===== config.mk =====
export PLATFORM = ihp-sg13g2
export DESIGN_NAME = spi_line
export DESIGN_NICKNAME = d
export VERILOG_FILES = /design/src/rtl/spi_line.sv
export SDC_FILE = /design/constraint.sdc
export NUM_CORES = 1
export LEC_CHECK = 0
export ABC_AREA = 1
export ABC_CLOCK_PERIOD_IN_PS = 5000
export BUFFER_PORTS_ARGS = -buffer_cell sg13g2_buf_2
export CORE_MARGIN = 30
export CORE_UTILIZATION = 45
export DETAILED_ROUTE_END_ITERATION = 10
export PLACE_DENSITY = 0.65
export SLEW_MARGIN = 20
export SYNTH_ARGS = -nofsm -noshare
export SYNTH_HDL_FRONTEND = slang
export SYNTH_SLANG_ARGS = --single-unit

===== constraint.sdc =====
create_clock -name i_clk -period 5 [get_ports i_clk]
set_clock_uncertainty 0.05 [all_clocks]
set_input_delay 1.25 -clock i_clk [delete_from_list [all_inputs] [get_ports i_clk]]
set_output_delay 1.25 -clock i_clk [all_outputs]
set_load 0.01 [all_outputs]

===== src/rtl/spi_line.sv =====
// spi_line: draws one line segment on an ILI9341 panel, one SPI bit per clock.
// The segment is walked with integer Bresenham. Each pixel is sent as one
// 13-byte frame: CASET, PASET, then RAMWR followed by the colour.
// Chip select stays low for the whole segment, so frames follow each other
// with no idle bit between them.
module spi_line #(
  parameter int WIDTH  = 240,
  parameter int HEIGHT = 320
) (
  input  logic        i_clk,
  input  logic        w_rst,
  input  logic        i_start,
  input  logic [8:0]  i_x0,
  input  logic [8:0]  i_x1,
  input  logic [8:0]  i_y0,
  input  logic [8:0]  i_y1,
  input  logic [15:0] i_color,
  output logic        o_mosi,
  output logic        o_dc,
  output logic        o_cs,
  output logic        o_busy,
  output logic        o_done
);

  typedef enum logic [1:0] {S_IDLE, S_SEND, S_FIN} state_t;

  localparam logic [8:0] X_LIMIT   = 9'(WIDTH);
  localparam logic [8:0] Y_LIMIT   = 9'(HEIGHT);
  localparam logic [3:0] LAST_BYTE = 4'd12;

  // Byte idx of the per-pixel frame. Coordinates are zero-extended to 16 bits,
  // so each high byte carries only bit 8 of the coordinate.
  function automatic logic [7:0] frame_byte(input logic [3:0]  idx,
                                            input logic [8:0]  x,
                                            input logic [8:0]  y,
                                            input logic [15:0] col);
    logic [7:0] b;
    case (idx)
      4'd0:       b = 8'h2A;
      4'd1, 4'd3: b = {7'd0, x[8]};
      4'd2, 4'd4: b = x[7:0];
      4'd5:       b = 8'h2B;
      4'd6, 4'd8: b = {7'd0, y[8]};
      4'd7, 4'd9: b = y[7:0];
      4'd10:      b = 8'h2C;
      4'd11:      b = col[15:8];
      4'd12:      b = col[7:0];
      default:    b = 8'h00;
    endcase
    return b;
  endfunction

  // Registered state
  state_t             r_state;
  logic [3:0]         r_byte;
  logic [2:0]         r_bit;
  logic [8:0]         r_cur_x, r_cur_y;
  logic [8:0]         r_x1, r_y1;
  logic [15:0]        r_color;
  logic               r_sx_neg, r_sy_neg;
  logic signed [9:0]  r_dx, r_dy;
  logic signed [10:0] r_err;
  logic               r_mosi, r_dc, r_cs, r_busy, r_done;

  // Next-state values
  state_t             w_state_nxt;
  logic [3:0]         w_byte_nxt;
  logic [2:0]         w_bit_nxt;
  logic [8:0]         w_cur_x_nxt, w_cur_y_nxt;
  logic [8:0]         w_x1_nxt, w_y1_nxt;
  logic [15:0]        w_color_nxt;
  logic               w_sx_neg_nxt, w_sy_neg_nxt;
  logic signed [9:0]  w_dx_nxt, w_dy_nxt;
  logic signed [10:0] w_err_nxt;
  logic               w_mosi_nxt, w_dc_nxt, w_cs_nxt, w_busy_nxt, w_done_nxt;
  logic [7:0]         w_frame_byte;

  // Segment set-up terms, computed from the request inputs
  logic               w_x_neg, w_y_neg, w_in_range;
  logic [8:0]         w_adx, w_ady;
  logic signed [9:0]  w_dx0, w_dy0;
  logic signed [10:0] w_err0;

  assign w_x_neg    = (i_x1 < i_x0);
  assign w_y_neg    = (i_y1 < i_y0);
  assign w_adx      = w_x_neg ? (i_x0 - i_x1) : (i_x1 - i_x0);
  assign w_ady      = w_y_neg ? (i_y0 - i_y1) : (i_y1 - i_y0);
  assign w_dx0      = $signed({1'b0, w_adx});
  assign w_dy0      = -$signed({1'b0, w_ady});
  assign w_err0     = {w_dx0[9], w_dx0} + {w_dy0[9], w_dy0};
  assign w_in_range = (i_x0 < X_LIMIT) && (i_x1 < X_LIMIT) &&
                      (i_y0 < Y_LIMIT) && (i_y1 < Y_LIMIT);

  // Bresenham step terms: e2 = 2*err compared against the sign-extended deltas
  logic signed [11:0] w_e2, w_dx_ext, w_dy_ext;
  logic signed [10:0] w_dx_err, w_dy_err;
  logic               w_step_x, w_step_y, w_at_end;

  assign w_e2     = {r_err, 1'b0};
  assign w_dx_ext = {{2{r_dx[9]}}, r_dx};
  assign w_dy_ext = {{2{r_dy[9]}}, r_dy};
  assign w_dx_err = {r_dx[9], r_dx};
  assign w_dy_err = {r_dy[9], r_dy};
  assign w_step_x = (w_e2 >= w_dy_ext);
  assign w_step_y = (w_e2 <= w_dx_ext);
  assign w_at_end = (r_cur_x == r_x1) && (r_cur_y == r_y1);

  // Next-state, bit sequencing, Bresenham walk, and the next registered outputs
  always_comb begin
    // NOTE: every signal driven here gets a default first, so no path through the case can infer a latch.
    w_state_nxt  = r_state;
    w_byte_nxt   = r_byte;
    w_bit_nxt    = r_bit;
    w_cur_x_nxt  = r_cur_x;
    w_cur_y_nxt  = r_cur_y;
    w_x1_nxt     = r_x1;
    w_y1_nxt     = r_y1;
    w_color_nxt  = r_color;
    w_sx_neg_nxt = r_sx_neg;
    w_sy_neg_nxt = r_sy_neg;
    w_dx_nxt     = r_dx;
    w_dy_nxt     = r_dy;
    w_err_nxt    = r_err;
    w_busy_nxt   = r_busy;
    w_done_nxt   = 1'b0;
    w_cs_nxt     = 1'b1;
    w_mosi_nxt   = 1'b0;
    w_dc_nxt     = 1'b0;
    w_frame_byte = 8'h00;

    case (r_state)
      S_IDLE: begin
        if (i_start) begin
          w_x1_nxt    = i_x1;
          w_y1_nxt    = i_y1;
          w_color_nxt = i_color;
          if (!w_in_range) begin
            // Rejected request: report completion without touching the bus.
            w_state_nxt = S_FIN;
            w_done_nxt  = 1'b1;
            w_busy_nxt  = 1'b1;
          end else begin
            w_sx_neg_nxt = w_x_neg;
            w_sy_neg_nxt = w_y_neg;
            w_dx_nxt     = w_dx0;
            w_dy_nxt     = w_dy0;
            w_err_nxt    = w_err0;
            w_cur_x_nxt  = i_x0;
            w_cur_y_nxt  = i_y0;
            w_byte_nxt   = 4'd0;
            w_bit_nxt    = 3'd7;
            w_busy_nxt   = 1'b1;
            w_state_nxt  = S_SEND;
          end
        end
      end

      S_SEND: begin
        if (r_bit != 3'd0) begin
          w_bit_nxt = r_bit - 3'd1;
        end else if (r_byte != LAST_BYTE) begin
          w_byte_nxt = r_byte + 4'd1;
          w_bit_nxt  = 3'd7;
        end else if (w_at_end) begin
          w_state_nxt = S_FIN;
          w_done_nxt  = 1'b1;
          w_busy_nxt  = 1'b0;
        end else begin
          // Both axis updates use the same e2 and may apply together.
          if (w_step_x) begin
            w_err_nxt   = w_err_nxt + w_dy_err;
            w_cur_x_nxt = r_sx_neg ? (r_cur_x - 9'd1) : (r_cur_x + 9'd1);
          end
          if (w_step_y) begin
            w_err_nxt   = w_err_nxt + w_dx_err;
            w_cur_y_nxt = r_sy_neg ? (r_cur_y - 9'd1) : (r_cur_y + 9'd1);
          end
          w_byte_nxt = 4'd0;
          w_bit_nxt  = 3'd7;
        end
      end

      S_FIN: begin
        w_state_nxt = S_IDLE;
        w_busy_nxt  = 1'b0;
      end

      default: begin
        w_state_nxt = S_IDLE;
        w_busy_nxt  = 1'b0;
      end
    endcase

    // The bus bit for the next cycle comes from the frame position being entered.
    if (w_state_nxt == S_SEND) begin
      w_cs_nxt     = 1'b0;
      w_frame_byte = frame_byte(w_byte_nxt, w_cur_x_nxt, w_cur_y_nxt, w_color_nxt);
      w_mosi_nxt   = w_frame_byte[w_bit_nxt];
      w_dc_nxt     = !((w_byte_nxt == 4'd0) || (w_byte_nxt == 4'd5) ||
                       (w_byte_nxt == 4'd10));
    end
  end

  // State and registered outputs; reset drops the transfer at once and releases cs
  always_ff @(posedge i_clk or posedge w_rst) begin
    if (w_rst) begin
      r_state  <= S_IDLE;
      r_byte   <= 4'd0;
      r_bit    <= 3'd7;
      r_cur_x  <= 9'd0;
      r_cur_y  <= 9'd0;
      r_x1     <= 9'd0;
      r_y1     <= 9'd0;
      r_color  <= 16'd0;
      r_sx_neg <= 1'b0;
      r_sy_neg <= 1'b0;
      r_dx     <= 10'sd0;
      r_dy     <= 10'sd0;
      r_err    <= 11'sd0;
      r_mosi   <= 1'b0;
      r_dc     <= 1'b0;
      r_cs     <= 1'b1;
      r_busy   <= 1'b0;
      r_done   <= 1'b0;
    end else begin
      // NOTE: state is updated with non-blocking assignments so every register sees the pre-edge values.
      r_state  <= w_state_nxt;
      r_byte   <= w_byte_nxt;
      r_bit    <= w_bit_nxt;
      r_cur_x  <= w_cur_x_nxt;
      r_cur_y  <= w_cur_y_nxt;
      r_x1     <= w_x1_nxt;
      r_y1     <= w_y1_nxt;
      r_color  <= w_color_nxt;
      r_sx_neg <= w_sx_neg_nxt;
      r_sy_neg <= w_sy_neg_nxt;
      r_dx     <= w_dx_nxt;
      r_dy     <= w_dy_nxt;
      r_err    <= w_err_nxt;
      r_mosi   <= w_mosi_nxt;
      r_dc     <= w_dc_nxt;
      r_cs     <= w_cs_nxt;
      r_busy   <= w_busy_nxt;
      r_done   <= w_done_nxt;
    end
  end

  assign o_mosi = r_mosi;
  assign o_dc   = r_dc;
  assign o_cs   = r_cs;
  assign o_busy = r_busy;
  assign o_done = r_done;

endmodule

Word-level counts from Yosys, hierarchy flattened
Cells that the tools add are included.
{"block": "totals", "wordCells": 151, "in_bits": 55, "out_inout_bits": 5, "ff_bits": 98}
{"block": "op_classes", "n_eq_ne": 23, "reduce_logical": 19, "mux": 68, "add_sub_neg": 14, "magnitude_cmp": 9}
{"cell": "2-to-1 mux 9 bit", "count": 16}
{"cell": "2-to-1 mux 11 bit", "count": 11}
{"cell": "case mux 8 bit (9 select lines)", "count": 1}
{"cell": "case mux 9 bit (2 select lines)", "count": 2}
{"cell": "subtractor 9 bit", "count": 4}
{"cell": "2-to-1 mux 16 bit", "count": 2}
{"cell": "adder 11 x 10 -> 11 bit", "count": 2}
{"cell": "case mux 11 bit (2 select lines)", "count": 1}
{"cell": "== test 4 bit (second input constant)", "count": 5}
{"cell": "2-to-1 mux 4 bit", "count": 5}
{"cell": "adder 9 x 1 -> 9 bit (second input constant)", "count": 2}
{"cell": "== test 9 bit", "count": 2}
{"cell": "< comparator 9 x 8 -> 1 bit (second input constant)", "count": 2}
{"cell": "< comparator 9 bit", "count": 2}
{"cell": "< comparator 9 bit (second input constant)", "count": 2}
{"cell": "subtractor 9 x 1 -> 9 bit (second input constant)", "count": 2}
{"cell": "== test 4 x 3 -> 1 bit (second input constant)", "count": 4}
{"cell": "2-to-1 mux 3 bit", "count": 5}
{"cell": "2-to-1 mux 1 bit", "count": 13}
{"cell": ">= comparator 12 x 10 -> 1 bit", "count": 1}
{"cell": "less-or-equal comparator 12 x 10 -> 1 bit", "count": 1}
{"cell": "inequality test 2 bit (second input constant)", "count": 6}
{"cell": "adder 10 x 10 -> 11 bit", "count": 1}
{"cell": "2-to-1 mux 2 bit", "count": 5}
{"cell": "26 further kinds", "count": 36}

Longest topological paths before layout
Gate-level depths: netlist of the first run.
{"block": "depth", "word_depth": 14, "mapped_depth": 33, "depth_no_buf": 32}

Least setup slack after synthesis of the first run
No wires, ideal clock.
{"block": "synth_timing", "kind": "input-to-reg", "start": "input port i_y1[2]", "end": "register r_err[10]", "setup_time_ns": 0.122, "path_buffers": 1, "path_slack_ns": 1.699, "arrival_ns": 3.129, "cell_stages": 24, "required_ns": 4.828, "cell_sequence": "xnor2_1 nand3_1 nand2_2 nand2_2 nand2_2 nand2_2 nand2_2 nand2_2 nand2_2 buf_8 mux2_1 nor2_1 a21oi_1 xor2_1 nand3_1 nand2_2 xnor2_1 nand3_1 nand2_2 nand2_2 nand2_2 nor2b_2 nor2_2 a21oi_2"}
{"block": "synth_via", "elab_chain_len": 7, "word_cells_on_any_way": 13, "cone_classes": "add/sub: 4; order compare: 2; eq/ne: 1; mux: 4; reduce/logical: 2"}
{"item": "start, declared", "line_no": "16", "source": "input logic [8:0] i_y1,"}
{"item": "subtractor 9 bit / < comparator 9 bit (equally long branches)", "line_no": "87, 85"}
{"item": "2-to-1 mux 9 bit", "line_no": "87", "source": "assign w_ady = w_y_neg ? (i_y0 - i_y1) : (i_y1 - i_y0);"}
{"item": "negator 9 -> 10 bit", "line_no": "89", "source": "assign w_dy0 = -$signed({1'b0, w_ady});"}
{"item": "adder 10 x 10 -> 11 bit", "line_no": "90", "source": "assign w_err0 = {w_dx0[9], w_dx0} + {w_dy0[9], w_dy0};"}
{"item": "2-to-1 mux 11 bit", "line_no": "137", "source": "if (!w_in_range) begin"}
{"item": "2-to-1 mux 11 bit", "line_no": "133", "source": "if (i_start) begin"}
{"item": "case mux 11 bit (2 select lines)", "line_no": "131", "source": "case (r_state)"}
{"item": "end signal, assigned", "line_no": "239", "source": "r_err <= w_err_nxt;"}
{"item": "end, declared", "line_no": "62", "source": "logic signed [10:0] r_err;"}
Parallel ways exist; a longest one is shown, timed or not. The select of a mux whose other input is x is not followed.
A chain may end at the register's enable or synchronous reset.

Worst setup path after layout of the first run
{"block": "layout_timing", "start": "input port i_y0[2]", "end": "register r_err[10]"}
{"block": "layout_via", "elab_chain_len": 7, "word_cells_on_any_way": 14, "cone_classes": "add/sub: 4; order compare: 2; eq/ne: 1; mux: 4; reduce/logical: 3"}
{"item": "start, declared", "line_no": "15", "source": "input logic [8:0] i_y0,"}
{"item": "subtractor 9 bit / < comparator 9 bit (equally long branches)", "line_no": "87, 85"}
{"item": "2-to-1 mux 9 bit", "line_no": "87"}
{"item": "negator 9 -> 10 bit", "line_no": "89"}
{"item": "adder 10 x 10 -> 11 bit", "line_no": "90"}
{"item": "2-to-1 mux 11 bit", "line_no": "137"}
{"item": "2-to-1 mux 11 bit", "line_no": "133"}
{"item": "case mux 11 bit (2 select lines)", "line_no": "131"}
Parallel ways exist; a longest one is shown, timed or not. The select of a mux whose other input is x is not followed.

==> impl_summary.txt, run 1 <==
----------------------------------------------------
[Yosys]
  Unique masters post-synth ... 31
  Sequential area share after synthesis ... around 33%
  Flop and latch count out of synthesis ... 97
  Mean post-synth cell area ... about 12 um^2
  Net count after synthesis ... about 1300
  Most repeated cell in the gate-level netlist after synthesis ... sg13g2_nand2_1
  Number of instances in the synthesized netlist ... between 1000 and 1500
  Top post-synthesis cells by count ... 219 x sg13g2_nand2_1, 151 x sg13g2_nor2_1, 133 x sg13g2_inv_1
  Post-synth design cell area ... between 10000 and 15000 um^2
  Largest cells by area after synthesis ... sg13g2_dfrbpq_1 33%, sg13g2_nand2_1 11%, sg13g2_nor2_1 7.5%
  Number of synthesis warnings ... 1
  Prevailing post-synth register cell ... sg13g2_dfrbpq_1
  Cell taking the most area after synthesis ... sg13g2_dfrbpq_1
  Area share of the largest cell type after synthesis ... about a third

[Route]
  Total length of routed wires ... between 30000 and 40000 um
  Detailed-router iteration count before antenna repair ... 4
  Routed length per placed instance ... between 20 and 25 um
  Iteration-0 DRC Markers ... between 300 and 400
  Post-route ant nets ... 0
  Total number of vias ... 8023
  Vias/cell ... between 6 and 7
  Residual DRC ... 0

[Timing]
  Slew Viols, Final ... 0
  Hold Vio Cnt, Final ... 0
  Setup repair after global routing missed its margin ... no
  Setup TNS Final ... 0 ns
  Worst rel slew slack ... 82.0%
  Number of max-fanout violations in the final report ... 1
  Share of the clock period used by the worst path after layout ... between 70 and 80%
  Final Setup Violations ... 0
  Slew at the pin with the worst max-slew slack ... 0.452 ns
  Final Critical Period ... 3.64 ns
  Fmax ... about 270 MHz

[Placement]
  Post-DP HPWL ... about 26000 um
  Final weighted congestion in routability-driven placement ... about 0.49
  Total placed instance area ... ~15000 um^2
  Port Buffer Count ... around 60

[CTS]
  Number of buffers added by the clock tree synthesis step ... 17
  Reg clk slew, reported paths ... around 0.030 ns
  CTS tree ... built
  Longest Clk Path Bufs ... 2
  Number of hold buffers added after cts ... 0
  Buffer count from post-CTS setup fixing ... 0
  Maximum level of the CTS H-tree ... 4
  Root Driver ... sg13g2_buf_8
  Clock network latency to the later pin of the worst-skew pair ... around 0.30 ns
  Number of instances resized during post-cts repair ... 0
  Clock tree sinks ... 97

[Worst hold path]
  Class of the worst hold path ... flop to flop
  Worst Hold Launch ... o_busy

[Critical path]
  Crit path launch type ... primary input
  Origin of the worst setup path ... i_y0[2]
  Crit Reg-Reg Startpoint ... r_err[1]
  Highest fanout seen on the critical path ... 8
  Setup Crit Path Kind ... primary input to flop
  Req. time, crit path ... roughly 5.1 ns
  Critical Path End Type ... flop
  CP Data Arrival Time ... 3.77 ns

[Floorplanning]
  Die outline width ... between 200 and 250 um
  Core Box Area ... approximately 32000 um^2
  Vert. Die Dim ... 240 um
  Number of ports placed on the die boundary ... 60
  Floorplan row count ... 47
  Initial Utilization ... between 40% and 50%
  Total die area ... 57400 um^2
  Inserted tap cell count ... 0

[GRT]
  Metal4 Use GR ... less than 1%
  First-pass GRT wire length ... 50200 um
  Initial antenna violation count ... 0
  GR peak layer ... Metal2
  Metal3 Usage GRT ... ~12%
  Pin count of the biggest net entering global routing ... 17
  Via count of the first global-routing pass ... about 8000
  Total GRT Usage ... 7.37%
  GR Layer Usage Metal2 ... a little under a fifth
  Overflow left after global routing ... 0

[Power and ir drop]
  Sequential cell fraction of total power ... between 30% and 40%
  Static Leak ... ~1100 nW
  Clk network pwr share ... around 18%
  Worst IR drop on VDD ... 3.78 mV
  PD cells ... roughly 250 nW/um^2
  Cell internal pwr ... about 2.6 mW
  Switch Pwr ... around 1.5 mW
  Combinational fraction of design power ... a little over two fifths
  Switching part of the total ... 36.3%

[Finish]
  Final Cell Area ... 15800 um^2
  Share of post-route cells with drive strength above 1 ... a little under an eighth
  Area delta synth->final ... 8.95%
  Number of fill cells ... a little under 2000
  Post-layout nets ... roughly 1300
  Total inserted antenna cells ... 0

[Flow run]
  Max-capacitance violation count ... 0

[Status]
  Result of the run ... complete, but fails checks
  Failing checks ... max-fanout violations

----------------------------------------------------
==> worst paths after layout <==
kind                       depth (start not counted)        end  slack [ns]
hold reg to reg                                    2     o_busy        0.24
min in group asynchronous                          2     o_busy        1.21
max in group asynchronous                          6    r_dx[1]        2.65
setup reg to reg                                  28     o_mosi        2.15
setup / recovery                                  25  r_err[10]        1.36
hold / removal                                     2     o_busy        0.24
==> placed cells by master (no fill, tap or decap), types with 27 or more instances in the layout <==
master / n
sg13g2_a21oi_1: 116
sg13g2_a22oi_1: 44
sg13g2_buf_1: 54
sg13g2_buf_2: 59
sg13g2_dfrbpq_1: 97
sg13g2_inv_1: 148
sg13g2_nand2_1: 219
sg13g2_nand2_2: 34
sg13g2_nand2b_1: 31
sg13g2_nand3_1: 59
sg13g2_nor2_1: 151
sg13g2_o21ai_1: 80
sg13g2_xnor2_1: 50
sg13g2_xor2_1: 27
==> power groups by stage <==
stage          registers, mW  clock network (mW)  logic [mW]
2_1_floorplan           1.47                   0        1.46
3_3_place_gp            1.56                   0        1.69
3_5_place_dp            1.57                   0        1.72
4_1_cts                 1.56               0.750        1.73
5_1_grt                 1.59               0.779        1.96
6_report                1.56               0.737        1.73
==> critical path: stages <==
cell	delay (ns)
sg13g2_buf_2	0.09
sg13g2_xnor2_1	0.17
sg13g2_nand3_1	0.14
sg13g2_nand2_2	0.06
sg13g2_nand2_2	0.05
sg13g2_nand2_2	0.04
sg13g2_nand2_2	0.05
sg13g2_nand2_2	0.03
sg13g2_nand2_2	0.07
sg13g2_nand2_2	0.08
sg13g2_buf_1	0.18
sg13g2_mux2_1	0.22
sg13g2_nor2_1	0.10
sg13g2_a21oi_1	0.09
sg13g2_xor2_1	0.16
sg13g2_nand3_1	0.25
sg13g2_nand2_2	0.09
sg13g2_xnor2_1	0.11
sg13g2_nand3_1	0.17
sg13g2_nand2_2	0.06
sg13g2_nand2_2	0.06
sg13g2_nand2_2	0.04
sg13g2_nor2b_2	0.04
sg13g2_nor2_2	0.08
sg13g2_a21oi_2	0.07
==> cell families after synthesis <==
| group | after synthesis | synth area share (%) |
|---|---|---|
| AO/OA/AOI/OAI | 255 | 16.9 |
| XOR/XNOR | 77 | 7.69 |
| buffers and inverters | 198 | 8.98 |
| flip-flops | 97 | 32.7 |
| multiplexers | 15 | 1.87 |
| AND/OR/NAND/NOR | 566 | 31.8 |
==> per-layer routing <==
metal,wire (um),up-vias
Metal5,61,-
Metal4,1370,8
Metal2,16700,3635
Metal3,13600,208
Metal1,-,4172
==> sequential cells by signal, summed over array words and instances, names as in the netlist, 3 cells and up <==
register  flops
r_bit         3
r_byte        4
r_color      16
r_cur_x       9
r_cur_y       9
r_dx          9
r_dy         10
r_err        11
r_x1          9
r_y1          9
==> area by class of cell <==
class | instances | area (um^2) | area share (%)
clock buffers | 17 | 749 | 4.73
multi-input cells | 913 | 8470 | 53.5
clock inverters | 15 | 81.6 | 0.516
flip-flops and latches | 97 | 4750 | 30.0
repair buffers | 113 | 927 | 5.86
inverters | 149 | 847 | 5.35
==> through the flow <==
| stage | instances | worst slack [ns] | hold WS, ns | total power, mW | util [%] |
|---|---|---|---|---|---|
| floorplan | 1208 | 1.70 | 0.239 | 2.93 | - |
| global placement | 1272 | 1.18 | 0.230 | 3.25 | 47.2 |
| CTS | 1304 | 1.39 | 0.246 | 4.04 | 49.8 |
| global route | 1304 | 1.08 | 0.257 | 4.32 | 49.8 |
| detailed placement | 1272 | 1.07 | 0.237 | 3.28 | 47.2 |
| finish | 1304 | 1.36 | 0.241 | 4.02 | 49.8 |
(Power assumes the default switching activity.)
==> run 2: changes to the inputs <==
--- a/config.mk
+++ b/config.mk
@@ -6,7 +6,7 @@
 export NUM_CORES = 1
 export LEC_CHECK = 0
 export ABC_AREA = 1
-export ABC_CLOCK_PERIOD_IN_PS = 5000
+export ABC_CLOCK_PERIOD_IN_PS = 3800
 export BUFFER_PORTS_ARGS = -buffer_cell sg13g2_buf_2
 export CORE_MARGIN = 30
 export CORE_UTILIZATION = 45
==> constraint.sdc (replaced) <==
create_clock -name i_clk -period 3.8 [get_ports i_clk]
set_clock_uncertainty 0.05 [all_clocks]
set_input_delay 0.95 -clock i_clk [delete_from_list [all_inputs] [get_ports i_clk]]
set_output_delay 0.95 -clock i_clk [all_outputs]
set_load 0.01 [all_outputs]
==> run 2 against run 1 <==
  * The flow still finishes with violations (max-fanout violations)
  * Register-to-register slack got worse by 1.1 ns
  * Die area unchanged
  * Hold slack improved by 0.0061 ns
  * Count of clock-buffer cells in the layout unchanged
  * Largest power group unchanged
  * Highest routed layer is now Metal4
==> impl_summary.txt, run 2 (synthesis gave the netlist of run 1 again) <==
----------------------------------------------------
[Critical path]
  Crit path launch type ... primary input
  Crit Reg-Reg Startpoint ... r_err[1]
  Critical Path End Type ... flop
  Register-to-register path setup slack ... 1.06 ns
  Worst R2R End ... r_err[10]
  Highest fanout seen on the critical path ... 5
  Setup Crit Path Kind ... primary input to flop
  CP Data Arrival Time ... between 3 and 4 ns
  Worst-case reg-to-reg path depth ... 32
  Req. time, crit path ... just under 4 ns

[Power and ir drop]
  Sequential cell fraction of total power ... between 30% and 40%
  Worst IR drop on VDD ... ~18 mV
  Combinational fraction of design power ... between 40% and 50%
  Switch Pwr ... approximately 1.9 mW
  Clk network pwr share ... between 10% and 20%
  Switching part of the total ... about 36%
  Cell internal pwr ... roughly 3.4 mW
  PD cells ... around 330 nW/um^2
  Static Leak ... approximately 1100 nW

[Route]
  Vias/cell ... approximately 6.1
  Total number of vias ... 7996
  Detailed-router iteration count before antenna repair ... 4
  Post-route ant nets ... 0
  Routed length per placed instance ... 24.4 um
  Residual DRC ... 0
  Iteration-0 DRC Markers ... 384
  Total length of routed wires ... 32000 um

[CTS]
  Number of instances resized during post-cts repair ... 0
  Number of buffers added by the clock tree synthesis step ... 17
  Number of hold buffers added after cts ... 0
  CTS tree ... built
  Clock tree sinks ... between 90 and 100
  Root Driver ... sg13g2_buf_8
  Longest Clk Path Bufs ... 2
  Reg clk slew, reported paths ... ~0.030 ns
  Clock network latency to the later pin of the worst-skew pair ... around 0.30 ns
  Buffer count from post-CTS setup fixing ... 0
  Maximum level of the CTS H-tree ... 4

[Worst hold path]
  Class of the worst hold path ... flop to flop
  Endpoint with the worst hold slack ... o_busy
  Worst Hold Launch ... o_busy
  Hold Path Depth ... 2

[Timing]
  Share of the clock period used by the worst path after layout ... a little under 90%
  Hold Vio Cnt, Final ... 0
  Worst rel slew slack ... 87.4%
  Number of max-fanout violations in the final report ... 1
  Setup TNS Final ... 0 ns
  Slew at the pin with the worst max-slew slack ... between 0.3 and 0.4 ns
  Fmax ... around 300 MHz
  Final Critical Period ... 3.29 ns
  Setup repair after global routing missed its margin ... no
  Final Setup Violations ... 0
  Slew Viols, Final ... 0

[Floorplanning]
  Initial Utilization ... between 40% and 50%
  Inserted tap cell count ... 0
  Total die area ... ~57000 um^2
  Number of ports placed on the die boundary ... 60
  Floorplan row count ... 47
  Die outline width ... between 200 and 250 um
  Core Box Area ... ~32000 um^2
  Vert. Die Dim ... approximately 240 um

[GRT]
  Via count of the first global-routing pass ... 7938
  Initial antenna violation count ... 0
  Overflow left after global routing ... 0
  Metal3 Usage GRT ... roughly an eighth
  Total GRT Usage ... under 10%
  First-pass GRT wire length ... just under 50000 um
  Pin count of the biggest net entering global routing ... 17
  GR peak layer ... Metal2
  GR Layer Usage Metal2 ... a little under a fifth
  Metal4 Use GR ... less than 1%

[Finish]
  Max reg flops ... 16
  Total inserted antenna cells ... 0
  Number of fill cells ... 2001
  Registers with the most flip-flops ... r_color (16), r_err (11), r_dy (10)
  Post-layout nets ... 1351
  Register cell area after layout ... about 4800 um^2
  Share of post-route cells with drive strength above 1 ... about 11%
  Commonest cells after routing, fill and taps aside ... 219 x sg13g2_nand2_1, 151 x sg13g2_nor2_1, 148 x sg13g2_inv_1, 116 x sg13g2_a21oi_1, 97 x sg13g2_dfrbpq_1
  Fin util ... between 40% and 50%
  Total area of multi-input combinational cells ... between 8000 and 9000 um^2
  Area delta synth->final ... 9.22%
  Largest register by flop count ... r_color
  Most common cell after layout, fill and taps aside ... sg13g2_nand2_1

[Flow run]
  Max-capacitance violation count ... 0

[Placement]
  Post-DP HPWL ... 26700 um
  Port Buffer Count ... between 50 and 60
  Final weighted congestion in routability-driven placement ... about 0.49

[Status]
  Result of the run ... complete, but fails checks
  Failing checks ... max-fanout violations

----------------------------------------------------
[run 2: through the flow]
| stage | power [mW] | hold WS (ns) | instance area (um^2) | setup WS [ns] | std cells |
|---|---|---|---|---|---|
| after floorplan | 3.86 | 0.239 | 14500 | 0.799 | 1208 |
| after global placement | 4.28 | 0.231 | 15000 | 0.354 | 1277 |
| after detailed placement | 4.32 | 0.235 | 15000 | 0.218 | 1277 |
| after CTS | 5.32 | 0.244 | 15900 | 0.544 | 1309 |
| after global routing | 5.69 | 0.271 | 15900 | 0.312 | 1309 |
| final | 5.30 | 0.247 | 15900 | 0.512 | 1309 |
[run 2: final cells by class]
class	count	share of cell area (%)
sequential	97	29.9
multi-input combinational	913	53.4
clock buffer	17	4.72
clock inverter	15	0.515
inverter	149	5.34
timing repair buffer	118	6.08
[run 2: power groups by stage]
stage	registers [mW]	clock network, mW	logic [mW]
after floorplan	1.94	0	1.92
after global placement	2.05	0	2.23
after detailed placement	2.05	0	2.27
after CTS	2.04	0.988	2.29
after global routing	2.08	1.02	2.58
final	2.04	0.970	2.29
[run 2: worst max path at each step]
| stage | from | to | slack [ns] | cells after the start |
|---|---|---|---|---|
| final | i_y0[2] | r_err[10] | 0.51 | 25 |
| after global routing | i_y0[2] | r_err[10] | 0.31 | 25 |
| after global placement | i_y0[2] | r_err[10] | 0.35 | 28 |
| after detailed placement | i_y0[2] | r_err[10] | 0.22 | 25 |
| after CTS | i_y0[2] | r_err[10] | 0.54 | 25 |
| after floorplan | i_y1[2] | r_err[10] | 0.80 | 24 |
[run 2: metal layers]
| metal | vias up | wire [um] |
|---|---|---|
| Metal5 | - | 0 |
| Metal4 | 0 | 1160 |
| Metal3 | 179 | 14000 |
| Metal2 | 3634 | 16800 |
| Metal1 | 4183 | - |
[run 2: critical path, stage by stage]
cell	delay (ns)
sg13g2_buf_2	0.09
sg13g2_xnor2_1	0.18
sg13g2_nand3_1	0.15
sg13g2_nand2_2	0.06
sg13g2_nand2_2	0.06
sg13g2_nand2_2	0.05
sg13g2_nand2_2	0.05
sg13g2_nand2_2	0.04
sg13g2_nand2_2	0.07
sg13g2_nand2_2	0.06
sg13g2_buf_1	0.14
sg13g2_mux2_1	0.21
sg13g2_nor2_1	0.09
sg13g2_a21oi_1	0.09
sg13g2_xor2_1	0.18
sg13g2_nand3_1	0.24
sg13g2_nand2_2	0.09
sg13g2_xnor2_1	0.11
sg13g2_nand3_1	0.17
sg13g2_nand2_2	0.06
sg13g2_nand2_2	0.06
sg13g2_nand2_2	0.04
sg13g2_nor2b_2	0.04
sg13g2_nor2_2	0.07
sg13g2_a21oi_2	0.07
